`src/rtl/meas_pkg.sv`:
```
`default_nettype none
// +----------------------------------------------------------------------+
// | meas_pkg: shared state encoding and mode helpers for the PUF          |
// | measurement sequencer.                       Revision: 1.0            |
// +----------------------------------------------------------------------+
package meas_pkg;

  typedef enum logic [2:0] {
    ST_IDLE    = 3'd0,
    ST_RST_PH  = 3'd1,
    ST_MEAS_PH = 3'd2,
    ST_FREE    = 3'd3,
    ST_DONE    = 3'd4
  } state_t;

  localparam int unsigned MODE_SWEEP = 0;

  // Free-running mode is the all-ones code of the mode field.
  function automatic int unsigned mode_free(input int unsigned mode_bits);
    return (32'd1 << mode_bits) - 32'd1;
  endfunction

  function automatic logic mode_legal(input int unsigned mode,
                                      input int unsigned mode_bits,
                                      input int unsigned num_ch);
    return (mode == MODE_SWEEP) || (mode <= num_ch) ||
           (mode == mode_free(mode_bits));
  endfunction

  function automatic int ch_width(input int n);
    return (n > 1) ? $clog2(n) : 1;
  endfunction

endpackage
`default_nettype wire

```
`src/rtl/meas_win_timer.sv`:
```
`default_nettype none
// +----------------------------------------------------------------------+
// | meas_win_timer: loadable down-counter that flags terminal count at 0  |
// | and never wraps.                             Revision: 1.0            |
// +----------------------------------------------------------------------+
module meas_win_timer #(
  parameter int CNT_WIDTH = 20
) (
  input  logic                 clk,
  input  logic                 rst,
  input  logic                 load,
  input  logic                 en,
  input  logic [CNT_WIDTH-1:0] load_val,
  output logic                 tc
);

  logic [CNT_WIDTH-1:0] count;

  always_ff @(posedge clk) begin
    if (rst) begin
      count <= '0;
    end else if (load) begin
      count <= load_val;
    end else if (en && (count != '0)) begin
      count <= count - CNT_WIDTH'(1);
    end
  end

  assign tc = (count == '0);

endmodule
`default_nettype wire

```
`src/rtl/meas_seq_ctrl.sv`:
```
`default_nettype none
// +----------------------------------------------------------------------+
// | meas_seq_ctrl: per-channel measurement-reset sequencer with sweep,    |
// | single-channel and free-running modes.       Revision: 1.0            |
// +----------------------------------------------------------------------+
module meas_seq_ctrl
  import meas_pkg::*;
#(
  parameter int MODE_BITS = 3,
  parameter int NUM_CH    = 4,
  parameter int CNT_WIDTH = 20,
  parameter int REP_WIDTH = 8
) (
  input  logic                          I_clk,
  input  logic                          I_rst,
  input  logic                          I_en,
  input  logic                          I_start,
  input  logic [MODE_BITS-1:0]          I_mode,
  input  logic [CNT_WIDTH-1:0]          I_window,
  input  logic [REP_WIDTH-1:0]          I_reps,
  output logic [NUM_CH-1:0]             O_meas_rst,
  output logic [ch_width(NUM_CH)-1:0]   O_ch_sel,
  output logic                          O_busy,
  output logic                          O_ready,
  output logic                          O_done,
  output logic                          O_error
);

  localparam int CH_W = ch_width(NUM_CH);
  localparam logic [CH_W-1:0] LAST_CH = CH_W'(NUM_CH - 1);

  state_t                state, state_n;
  logic                  start_q;
  logic [CH_W-1:0]       ch, ch_n;
  logic [REP_WIDTH-1:0]  rep, rep_n;
  logic                  tog, tog_n;
  logic                  sweep_q, sweep_n;
  logic [CNT_WIDTH-1:0]  win_q, win_n;
  logic [REP_WIDTH-1:0]  rlast_q, rlast_n;
  logic                  error_n;
  logic [NUM_CH-1:0]     meas_rst_n;
  logic                  busy_n;

  logic                  start_edge;
  logic                  start_legal;
  logic                  start_free;
  logic                  tc;
  logic                  load;
  logic                  timer_en;
  logic [CNT_WIDTH-1:0]  load_val;

  assign start_edge  = I_start & ~start_q;
  assign start_free  = (32'(I_mode) == mode_free(MODE_BITS));
  assign start_legal = mode_legal(32'(I_mode), MODE_BITS, NUM_CH) && (I_window != '0);
  // In IDLE the config is not latched yet, so the first window comes straight from the port.
  assign load_val    = ((state == ST_IDLE) ? I_window : win_q) - CNT_WIDTH'(1);
  assign timer_en    = (state == ST_RST_PH) || (state == ST_MEAS_PH) || (state == ST_FREE);

  meas_win_timer #(
    .CNT_WIDTH (CNT_WIDTH)
  ) u_timer (
    .clk      (I_clk),
    .rst      (I_rst),
    .load     (load),
    .en       (timer_en),
    .load_val (load_val),
    .tc       (tc)
  );

  always_ff @(posedge I_clk) begin
    if (I_rst) begin
      state      <= ST_IDLE;
      start_q    <= 1'b0;
      ch         <= '0;
      rep        <= '0;
      tog        <= 1'b0;
      sweep_q    <= 1'b0;
      win_q      <= '0;
      rlast_q    <= '0;
      O_meas_rst <= '0;
      O_ch_sel   <= '0;
      O_busy     <= 1'b0;
      O_ready    <= 1'b1;
      O_done     <= 1'b0;
      O_error    <= 1'b0;
    end else begin
      state      <= state_n;
      start_q    <= I_start;
      ch         <= ch_n;
      rep        <= rep_n;
      tog        <= tog_n;
      sweep_q    <= sweep_n;
      win_q      <= win_n;
      rlast_q    <= rlast_n;
      O_meas_rst <= meas_rst_n;
      O_ch_sel   <= ch_n;
      O_busy     <= busy_n;
      O_ready    <= (state_n == ST_IDLE);
      O_done     <= (state_n == ST_DONE);
      O_error    <= error_n;
    end
  end

  always_comb begin
    state_n = state;
    ch_n    = ch;
    rep_n   = rep;
    tog_n   = tog;
    sweep_n = sweep_q;
    win_n   = win_q;
    rlast_n = rlast_q;
    load    = 1'b0;
    error_n = 1'b0;
    if (!I_en) begin
      state_n = ST_IDLE;
      ch_n    = '0;
      rep_n   = '0;
      tog_n   = 1'b0;
      sweep_n = 1'b0;
      win_n   = '0;
      rlast_n = '0;
    end else begin
      unique case (state)
        ST_IDLE: begin
          if (start_edge) begin
            if (!start_legal) begin
              error_n = 1'b1;
            end else begin
              win_n   = I_window;
              rlast_n = (I_reps == '0) ? '0 : I_reps - REP_WIDTH'(1);
              rep_n   = '0;
              load    = 1'b1;
              if (start_free) begin
                state_n = ST_FREE;
                tog_n   = 1'b1;
                ch_n    = '0;
              end else begin
                state_n = ST_RST_PH;
                sweep_n = (32'(I_mode) == MODE_SWEEP);
                ch_n    = (32'(I_mode) == MODE_SWEEP) ? '0 : CH_W'(I_mode - MODE_BITS'(1));
              end
            end
          end
        end
        ST_RST_PH: begin
          if (tc) begin
            state_n = ST_MEAS_PH;
            load    = 1'b1;
          end
        end
        ST_MEAS_PH: begin
          if (tc) begin
            // Next channel re-enters RST_PH directly so sweeps stay back-to-back.
            if (rep != rlast_q) begin
              rep_n   = rep + REP_WIDTH'(1);
              state_n = ST_RST_PH;
              load    = 1'b1;
            end else if (sweep_q && (ch != LAST_CH)) begin
              ch_n    = ch + CH_W'(1);
              rep_n   = '0;
              state_n = ST_RST_PH;
              load    = 1'b1;
            end else begin
              state_n = ST_DONE;
            end
          end
        end
        ST_FREE: begin
          if (!I_start) begin
            state_n = ST_DONE;
            tog_n   = 1'b0;
          end else if (tc) begin
            tog_n = ~tog;
            load  = 1'b1;
          end
        end
        ST_DONE: begin
          state_n = ST_IDLE;
        end
        default: begin
          state_n = ST_IDLE;
        end
      endcase
    end
  end

  always_comb begin
    meas_rst_n = '0;
    busy_n     = 1'b0;
    case (state_n)
      ST_RST_PH: begin
        meas_rst_n = NUM_CH'(1) << ch_n;
        busy_n     = 1'b1;
      end
      ST_MEAS_PH: busy_n = 1'b1;
      ST_FREE: begin
        meas_rst_n = {NUM_CH{tog_n}};
        busy_n     = 1'b1;
      end
      default: begin
        meas_rst_n = '0;
        busy_n     = 1'b0;
      end
    endcase
  end

endmodule
`default_nettype wire

```
`config.mk`:
```
export PLATFORM = ihp-sg13g2
export DESIGN_NAME = meas_seq_ctrl
export DESIGN_NICKNAME = d
export VERILOG_FILES = /design/src/rtl/meas_pkg.sv /design/src/rtl/meas_win_timer.sv /design/src/rtl/meas_seq_ctrl.sv
export SDC_FILE = /design/constraint.sdc
export NUM_CORES = 1
export LEC_CHECK = 0
export ABC_CLOCK_PERIOD_IN_PS = 3850
export BUFFER_PORTS_ARGS = -buffer_cell sg13g2_buf_2
export CORE_UTILIZATION = 45
export DETAILED_ROUTE_END_ITERATION = 16
export SLEW_MARGIN = 20
export SYNTH_ARGS = -nofsm -noshare
export SYNTH_HDL_FRONTEND = slang
export SYNTH_HIERARCHICAL = 1
export SYNTH_SLANG_ARGS = --single-unit
```
`constraint.sdc`:
```
create_clock -name I_clk -period 3.85 [get_ports I_clk]
set_input_delay 0 -clock I_clk [delete_from_list [all_inputs] [get_ports I_clk]]
set_output_delay 0 -clock I_clk [all_outputs]
set_load 0.02 [all_outputs]
```
==> out/metrics.yaml, run 1 <==
yosys:
  yosysMostFrequentCell: "dfrbpq_1"
  synthTopCellsByArea: "dfrbpq_1, a21oi_1, nand2_1"
  yosys.area.top_type: "dfrbpq_1"
  synth_top_area_frac: 0.408
  yosys_warnings: 4
  seq_area_frac_synth: 0.408
  synthFlopType: "dfrbpq_1"
  syn_inst: 573
  synthDistinctLibCells: 37
  avgSynthCellArea_um2: 14.9
  ys_seq_elements: 71
  syn-cell-area_um2: 8520
  synth_common_cells: "dfrbpq_1, nand2_1, a21oi_1, nor2_1, o21ai_1"
critical_path:
  r2r_setup_slack_ps: 1160
  cp.arrival_ps: 2880
  reg2reg_to: "u_timer/count[15]$_SDFFE_PP0P_"
  crit_slowest_cell: "nand4_1"
  worstSetupStartpoint: "u_timer/count[0]$_SDFFE_PP0P_"
  rr_startpoint: "u_timer/count[0]$_SDFFE_PP0P_"
  max_stage_delay_ps: 390
  path_cells: "nor4_2 > nand4_1 > nor2_1 > and2_1 > nand2_1 > nor2_1 > o21ai_1 > nand3_1 > and2_1 > inv_1 > buf_1 > buf_1 > and4_1 > nor4_2"
  r2r_cells: 14
  cp-start-kind: "flop"
  critical_path_required_ps: 4040
  end_kind: "flop"
  crit_fanout: 8
  path_depth: 14
  cp_num_buf_inv: 3
  crit_type: "flop to flop"
  crit_family: "simple AND/OR/NAND/NOR gates"
  crit_end: "u_timer/count[15]$_SDFFE_PP0P_"
run_status:
  outcome: "finished with violations"
  violations: "max-fanout violations"
cells_and_area:
  multi_input_area_um2: 4520
  register_area_um2: 3480
  fin_util: 0.552
  drive_above_1_share: 0.101
  antenna_cells: 0
  fin_cells: 744
  finalNetCount: 772
  syn_to_final_growth_pct: 21.0
  fillers: 1057
clock_network:
  cts_sinks: 71
  postCtsSetupRepairBufs: 0
  cts_root_buf: "buf_4"
  clk_path_buf_depth: 2
  cts_max_level: 4
  clk_latency_ps: 330
  cts_tree: "done"
  clk_pin_slew_ps: 30
  cts_buffers: 17
route:
  drc_errors: 0
  via_per_inst: 5.90
  wl_um: 16300
  ant_nets: 0
  num_vias: 4391
  routedWlPerCell_um: 21.8
  drt_iter0_drc: 223
  drtPass1Iterations: 4
sta:
  min_period_ps: 2690
  fin_tns_setup_ps: 0
  worst_slew_pin_slew_ps: 493
  fin_skew_ps: 4.79
  finalHoldViolations: 0
  fmax_mhz: 372
  slew_violations: 0
  setup_viol: 0
  slew_headroom: 0.803
  rsz0062_at_grt: "false"
  finalCritPeriodShare: 0.698
  drv_fanout: 1
power:
  power_mw: 1.84
  clkPwrFrac: 0.289
  peakVddDrop_mv: 2.22
  power_switching_share: 0.201
  powerDensity_nw_per_um2: 178
  p_int_mw: 1.47
  sequentialPowerShare: 0.574
  leakagePower_nw: 574
  p_switching_mw: 0.369
  share_comb_of_total_power: 0.137
grt:
  antenna_found_initial: 0
  grt_use_total: 0.0771
  grt_max_degree: 17
  grt_remaining_overflow: 0
  grt_pass1_vias: 4430
  grt_pass1_wl_um: 26600
floorplan:
  initial_core_util: 0.456
  die_x_um: 173
  die_h_um: 173
  ios: 45
  well_tap_count: 0
  coreArea_um2: 18700
  die_area_um2: 29800
  num_rows: 36
placement:
  port_buffers: 44
  gp_congestion: 0.519
  dpl.hpwl_um: 12400
  place_inst: 681
flow_run:
  timing.max_cap.violations: 0
hold_path:
  min_path_type: "input port to flop"
==> metrics by stage <==
step	setup WS (ps)	area (µm²)	hold slack, ps
after CTS	1200	10300	226
after floorplan	1900	9020	52.9
after detailed placement	1220	9270	198
after global routing	951	10300	218
after global placement	1340	9270	191
final	1160	10300	238
==> per-layer routing <==
metal	wire length, µm	global-route usage	vias to the layer above	part of all wire
Metal3	7090	0.124	137	0.44
Metal4	652	0.00184	4	0.040
Metal5	12	0	-	0.00074
Metal1	-	-	2306	-
Metal2	8500	0.189	1944	0.52
==> layout by cell type, fill, tap and decap left out, drive strengths merged, types with 15 or more instances in the layout <==
cell type,netlist,final
inv,27,36
a21oi,58,58
a22oi,16,16
nor3,28,28
o21ai,38,38
nand2,62,62
mux2,21,21
and2,17,17
tiehi,2,71
dlygate4sd3,0,37
nor2,56,56
buf,34,90
dfrbpq,71,71
xnor2,27,27
xor2,15,15
==> power groups by stage <==
stage	Combinational [mW]	Clock, mW	Sequential [mW]
global route	0.279	0.572	1.06
floorplan	0.167	0	1.06
detailed placement	0.223	0	1.06
CTS	0.247	0.543	1.05
global placement	0.219	0	1.06
finish	0.251	0.530	1.05
==> state kept, by name, summed over array words and instances, names as in the netlist <==
signal	count
O_busy	1
O_done	1
O_error	1
O_meas_rst	4
O_ready	1
ch	2
rep	8
rlast_q	8
start_q	1
state	2
sweep_q	1
tog	1
u_timer/count	20
win_q	20
==> logic make-up (layout without fill, tap and decap cells) <==
kind of cell              count (synthesis)  after routing  synth area share
buffers and inverters                    61            163            0.0598
DFF                                      71             71             0.408
other                                     2             71           0.00170
muxes                                    21             21            0.0449
AOI/OAI and AO/OA                       124            124             0.144
xor gates and xnor gates                 42             42            0.0715
and+or+nand+nor                         252            252             0.270
==> worst reg2reg max path: stages (launching register included) <==
cell	delay, ps
dfrbpq_1	210
nor4_2	280
nand4_1	390
nor2_1	370
and2_1	200
nand2_1	70
nor2_1	60
o21ai_1	60
nand3_1	50
and2_1	180
inv_1	130
buf_1	160
buf_1	150
and4_1	120
nor4_2	110
==> layout make-up <==
cell class,instances,share of cell area
clock buffer,17,0.0380
multi-input combinational,439,0.438
clock inverter,9,0.00475
inverter,27,0.0142
tie,71,0.0500
timing repair buffer,110,0.118
sequential,71,0.337
==> worst min path at each step <==
| stage | from | end | slack, ps | depth (start not counted) |
|---|---|---|---|---|
| 6_report | I_window[1] | win_q[1]$_SDFFE_PP0P_ | 240 | 4 |
| 5_1_grt | I_window[4] | win_q[4]$_SDFFE_PP0P_ | 220 | 4 |
| 4_1_cts | I_window[4] | win_q[4]$_SDFFE_PP0P_ | 230 | 4 |
| 3_5_place_dp | I_reps[7] | rlast_q[7]$_SDFFE_PP0P_ | 200 | 3 |
| 3_3_place_gp | I_window[5] | win_q[5]$_SDFFE_PP0P_ | 190 | 3 |
| 2_1_floorplan | I_rst | start_q$_SDFF_PP0_ | 50 | 1 |
==> timing repair <==
action	CTS	global route
endpoints found under the hold margin	41	0
resized for setup	0	0
hold buffers	37	0
No activity file was read; power rests on OpenSTA's default activity.
==> run 2, diff against run 1 <==
--- a/config.mk
+++ b/config.mk
@@ -5,7 +5,7 @@
 export SDC_FILE = /design/constraint.sdc
 export NUM_CORES = 1
 export LEC_CHECK = 0
-export ABC_CLOCK_PERIOD_IN_PS = 3850
+export ABC_CLOCK_PERIOD_IN_PS = 2700
 export BUFFER_PORTS_ARGS = -buffer_cell sg13g2_buf_2
 export CORE_UTILIZATION = 45
 export DETAILED_ROUTE_END_ITERATION = 16
==> constraint.sdc (replaced) <==
create_clock -name I_clk -period 2.7 [get_ports I_clk]
set_input_delay 0 -clock I_clk [delete_from_list [all_inputs] [get_ports I_clk]]
set_output_delay 0 -clock I_clk [all_outputs]
set_load 0.02 [all_outputs]
==> out/metrics.yaml, run 2 (synthesized netlist as in run 1, its figures left out) <==
cells_and_area:
  finalNetCount: 775  # +0.39%
  register_area_um2: 3480  # unchanged
  fillers: 1072  # +1.4%
  syn_to_final_growth_pct: 21.4
  top_regs: "u_timer/count (20), win_q (20)"
  multi_input_area_um2: 4520  # unchanged
  layout_common_cells: "dfrbpq_1, tiehi, nand2_1, nor2_1, a21oi_1"
  drive_above_1_share: 0.100  # -0.000405
  antenna_cells: 0  # unchanged
flow_run:
  timing.max_cap.violations: 0  # unchanged
floorplan:
  die_h_um: 173  # unchanged
  initial_core_util: 0.456  # unchanged
  well_tap_count: 0  # unchanged
  die_area_um2: 29800  # unchanged
  die_x_um: 173  # unchanged
  num_rows: 36  # unchanged
  ios: 45  # unchanged
  coreArea_um2: 18700  # unchanged
hold_path:
  min_path_type: "input port to flop"
grt:
  grt_remaining_overflow: 0  # unchanged
  grt_max_degree: 17  # unchanged
  grt_pass1_wl_um: 27000  # +1.3%
  grt_pass1_vias: 4478  # +1.1%
  antenna_found_initial: 0  # unchanged
  grt_use_metal2: 0.201  # +0.0114
  grt_use_metal3: 0.123  # -0.00155
  grt.busiest_layer: "Metal2"
  grt_use_total: 0.0788  # +0.00175
  metal4_usage: 0.000460  # -0.00138
critical_path:
  crit_fanout: 8  # unchanged
  crit_type: "flop to flop"
  cp-start-kind: "flop"
  end_kind: "flop"
  critical_path_required_ps: 2900  # -1140 ps
  cp.arrival_ps: 2570  # -310 ps
route:
  drc_errors: 0  # unchanged
  drtPass1Iterations: 4  # unchanged
  ant_nets: 0  # unchanged
  via_per_inst: 5.97  # +1.1%
  wl_um: 16700  # +2.6%
  num_vias: 4458  # +1.5%
  routedWlPerCell_um: 22.3  # +2.2%
  drt_iter0_drc: 206  # -7.6%
sta:
  finalHoldViolations: 0  # unchanged
  fin_skew_ps: 6.23  # +1.44 ps
  min_period_ps: 2360  # -323 ps
  slew_headroom: 0.798  # -0.00533
  worst_slew_pin_slew_ps: 507  # +13.4 ps
  setup_viol: 0  # unchanged
  fin_tns_setup_ps: 0  # unchanged
  fmax_mhz: 423  # +14%
  finalCritPeriodShare: 0.876  # +0.178
  slew_violations: 0  # unchanged
  rsz0062_at_grt: "false"
  drv_fanout: 1  # unchanged
clock_network:
  cts_tree: "done"
  cts_buffers: 17  # unchanged
  cts_root_buf: "buf_4"
  cts_max_level: 4  # unchanged
  cts_sinks: 71  # unchanged
  postCtsSetupRepairBufs: 0  # unchanged
  clk_latency_ps: 330  # about the same
  clk_pin_slew_ps: 40  # about the same
  clk_path_buf_depth: 2  # unchanged
  cts_hold_buf: 38  # +2.7%
  cts_resized: 0  # unchanged
power:
  power_mw: 2.63  # +43%
  peakVddDrop_mv: 2.78  # +25%
  powerDensity_nw_per_um2: 254  # +43%
  leakagePower_nw: 567  # -1.1%
placement:
  gp_congestion: 0.521  # +0.52%
  dpl.hpwl_um: 12800  # +3.0%
  port_buffers: 44  # unchanged
run_status:
  violations: "max-fanout violations"
  outcome: "finished with violations"
run 2: cell count changes in the layout (fill, tap and decap cells not counted):
cell and change:
dlygate4sd3_1 +1, buf_1 +2
run 2: final cells by class:
type,count,area share
multi-input cells,439,0.437
clock buffers,17,0.0379
clock inverters,9,0.00474
repair buffers,113,0.120
inverters,27,0.0142
tie cells,71,0.0498
flip-flops and latches,71,0.336
run 2: metal layers:
metal   part of all wire  vias up  wire length [µm]
Metal3              0.43      118              7220
Metal5           0.00060        -                10
Metal1                 -     2315                 -
Metal4             0.032        6               538
Metal2              0.53     2019              8900
run 2: critical path: stages, from the launching register on:
cell	delay, ps
dfrbpq_1	210
nor4_2	330
nand4_1	170
buf_1	150
nor2_1	140
and2_1	170
nand2_1	70
nor2_1	70
o21ai_1	60
nand3_1	50
and2_1	220
inv_1	180
buf_1	190
o21ai_1	160
a21oi_1	60
run 2: report_power, final:
group | total, mW | switching (mW) | internal, mW
Combinational | 0.366 | 0.208 | 0.158
Clock | 0.759 | 0.303 | 0.456
Sequential | 1.50 | 0.0247 | 1.48
run 2: worst paths after layout:
path,startpoint,to,slack (ps),cells after the start
setup reg to reg,u_timer/count[0]$_SDFFE_PP0P_,u_timer/count[3]$_SDFFE_PP0P_,340,14
hold / removal,I_window[4],win_q[4]$_SDFFE_PP0P_,240,4
hold reg to reg,win_q[2]$_SDFFE_PP0P_,win_q[2]$_SDFFE_PP0P_,300,2
setup / recovery,u_timer/count[0]$_SDFFE_PP0P_,u_timer/count[3]$_SDFFE_PP0P_,340,14
run 2: metrics by stage:
stage / std cells / instance area, µm² / hold WS (ps) / setup WS (ps) / utilization
2_1_floorplan: 642 / 9020 / 52.9 / 747 / -
3_3_place_gp: 683 / 9280 / 197 / 440 / 0.497
3_5_place_dp: 683 / 9280 / 194 / 364 / 0.497
4_1_cts: 747 / 10300 / 214 / 351 / 0.554
5_1_grt: 747 / 10300 / 212 / 107 / 0.554
6_report: 747 / 10300 / 238 / 336 / 0.554
==> run 3, diff against run 2 <==
--- a/config.mk
+++ b/config.mk
@@ -7,8 +7,11 @@
 export LEC_CHECK = 0
 export ABC_CLOCK_PERIOD_IN_PS = 2700
 export BUFFER_PORTS_ARGS = -buffer_cell sg13g2_buf_2
-export CORE_UTILIZATION = 45
+export CELL_PAD_IN_SITES_DETAIL_PLACEMENT = 0
+export CELL_PAD_IN_SITES_GLOBAL_PLACEMENT = 2
+export CORE_UTILIZATION = 39
 export DETAILED_ROUTE_END_ITERATION = 16
+export PLACE_DENSITY_LB_ADDON = 0.1
 export SLEW_MARGIN = 20
 export SYNTH_ARGS = -nofsm -noshare
 export SYNTH_HDL_FRONTEND = slang
==> out/metrics.yaml, run 3 (synthesized netlist as in run 1, its figures left out) <==
critical_path:
  max_stage_delay_ps: 270  # -60 ps
  cp.arrival_ps: 2410  # -160 ps
  path_common_cell: "buf_1"
  crit_type: "flop to flop"
  critical_path_required_ps: 2850  # -50 ps
  end_kind: "flop"
  crit_slowest_cell: "nor4_2"
  crit_fanout: 7  # -1
  cp-start-kind: "flop"
  path_cells: "nor4_2 > nand4_1 > buf_1 > nor2_1 > and2_1 > nand2_1 > nor2_1 > o21ai_1 > nand3_1 > and2_1 > buf_1 > buf_1 > buf_1 > a21oi_1 > a221oi_1"
floorplan:
  die_area_um2: 33400  # +12%
  ios: 45  # unchanged
  initial_core_util: 0.403  # -0.0536
  die_x_um: 183  # +5.9%
  well_tap_count: 0  # unchanged
  num_rows: 38  # +5.6%
  die_h_um: 183  # +5.9%
  coreArea_um2: 21200  # +13%
clock_network:
  clk_path_buf_depth: 2  # unchanged
  cts_max_level: 4  # unchanged
  clk_pin_slew_ps: 30  # about the same
  cts_tree: "done"
  cts_sinks: 71  # unchanged
  cts_root_buf: "buf_8"
  cts_buffers: 17  # unchanged
  cts_resized: 0  # unchanged
  postCtsSetupRepairBufs: 0  # unchanged
  clk_latency_ps: 300  # -30 ps
  cts_hold_buf: 33  # -13%
flow_run:
  timing.max_cap.violations: 0  # unchanged
grt:
  antenna_found_initial: 0  # unchanged
  grt_max_degree: 17  # unchanged
  grt_use_total: 0.0708  # -0.00804
  grt_remaining_overflow: 0  # unchanged
  grt_pass1_wl_um: 27400  # +1.4%
  grt_pass1_vias: 4463  # -0.33%
power:
  peakVddDrop_mv: 3.79  # +36%
  p_int_mw: 2.53  # +21%
  sequentialPowerShare: 0.480  # -0.092
  share_comb_of_total_power: 0.113  # -0.026
  leakagePower_nw: 711  # +25%
  clkPwrFrac: 0.407  # +0.118
  powerDensity_nw_per_um2: 295  # +16%
  power_switching_share: 0.194  # -0.00984
  p_switching_mw: 0.609  # +14%
route:
  num_vias: 4231  # -5.1%
  wl_um: 17000  # +1.8%
  drc_errors: 0  # unchanged
  drtPass1Iterations: 4  # unchanged
  ant_nets: 0  # unchanged
  routedWlPerCell_um: 22.9  # +2.4%
  via_per_inst: 5.69  # -4.6%
  drt_iter0_drc: 160  # -22%
sta:
  drv_fanout: 1  # unchanged
  fin_ws_ps: 441  # +106 ps
  fin_tns_setup_ps: 0  # unchanged
  slew_violations: 0  # unchanged
  rsz0062_at_grt: "false"
  finalCritPeriodShare: 0.836  # -0.0391
  slew_headroom: 0.815  # +0.0166
  min_period_ps: 2260  # -106 ps
  worst_slew_pin_slew_ps: 465  # -41.5 ps
  fin_skew_ps: 10.6  # +4.37 ps
  finalHoldViolations: 0  # unchanged
  setup_viol: 0  # unchanged
  fmax_mhz: 443  # +4.7%
cells_and_area:
  fillers: 1267  # +18%
  finalNetCount: 771  # -0.52%
  register_area_um2: 3480  # unchanged
  multi_input_area_um2: 4520  # unchanged
  syn_to_final_growth_pct: 24.7
  antenna_cells: 0  # unchanged
  layout_common_cells: "dfrbpq_1, tiehi, nand2_1, nor2_1, a21oi_1"
  top_regs: "u_timer/count (20), win_q (20)"
  drive_above_1_share: 0.101  # +0.000541
  fin_util: 0.502  # -0.0517
run_status:
  outcome: "finished with violations"
  violations: "max-fanout violations"
placement:
  port_buffers: 44  # unchanged
  pre_cts_ws_ps: 459  # +95.0 ps
  gp_congestion: 0.494  # -5.2%
  dpl.hpwl_um: 13300  # +4.1%
hold_path:
  min_path_type: "input port to flop"
## run 3: final timing paths
path                            slack [ps]                          start                             to  cells past startpoint
worst max-delay path                   440  u_timer/count[0]$_SDFFE_PP0P_  u_timer/count[9]$_SDFFE_PP0P_                     15
worst min-delay path                    10                      I_reps[6]        rlast_q[6]$_SDFFE_PP0P_                      4
worst max register to register         440  u_timer/count[0]$_SDFFE_PP0P_  u_timer/count[9]$_SDFFE_PP0P_                     15
worst min register to register         300          win_q[2]$_SDFFE_PP0P_          win_q[2]$_SDFFE_PP0P_                      2
## run 3: power by group through the flow
stage / sequential (mW) / combinational (mW) / clock (mW)
global route: 1.51 / 0.399 / 1.35
floorplan: 1.51 / 0.238 / 0
global placement: 1.52 / 0.325 / 0
detailed placement: 1.52 / 0.325 / 0
finish: 1.51 / 0.356 / 1.28
CTS: 1.51 / 0.356 / 1.30
## run 3: worst max-delay path, delay by kind of cell (launching register included)
| kind | cells | cell delay (ps) |
|---|---|---|
| buffers and inverters | 4 | 610 |
| AND/OR/NAND/NOR | 8 | 1020 |
| flip-flops | 1 | 210 |
| AO/OA/AOI/OAI | 3 | 270 |
## run 3: layout make-up
class | count | area share
inverter | 27 | 0.0138
tie | 71 | 0.0485
clock buffer | 17 | 0.0705
timing repair buffer | 109 | 0.110
clock inverter | 9 | 0.00461
multi-input combinational | 439 | 0.425
sequential | 71 | 0.327
## run 3: per-stage QoR
stage / hold slack (ps) / total power [mW] / instances / cell area (µm²)
after floorplan: 52.9 / 1.75 / 642 / 9020
after detailed placement: 201 / 1.84 / 684 / 9290
after global routing: 5.37 / 3.26 / 743 / 10600
after CTS: 1.84 / 3.16 / 743 / 10600
after global placement: 202 / 1.84 / 684 / 9290
final: 11.9 / 3.14 / 743 / 10600
## run 3: layer usage
layer	global-route usage	wire, µm	up-vias
Metal5	0	0	-
Metal3	0.123	8120	35
Metal1	-	-	2299
Metal2	0.164	8720	1897
Metal4	0	132	0
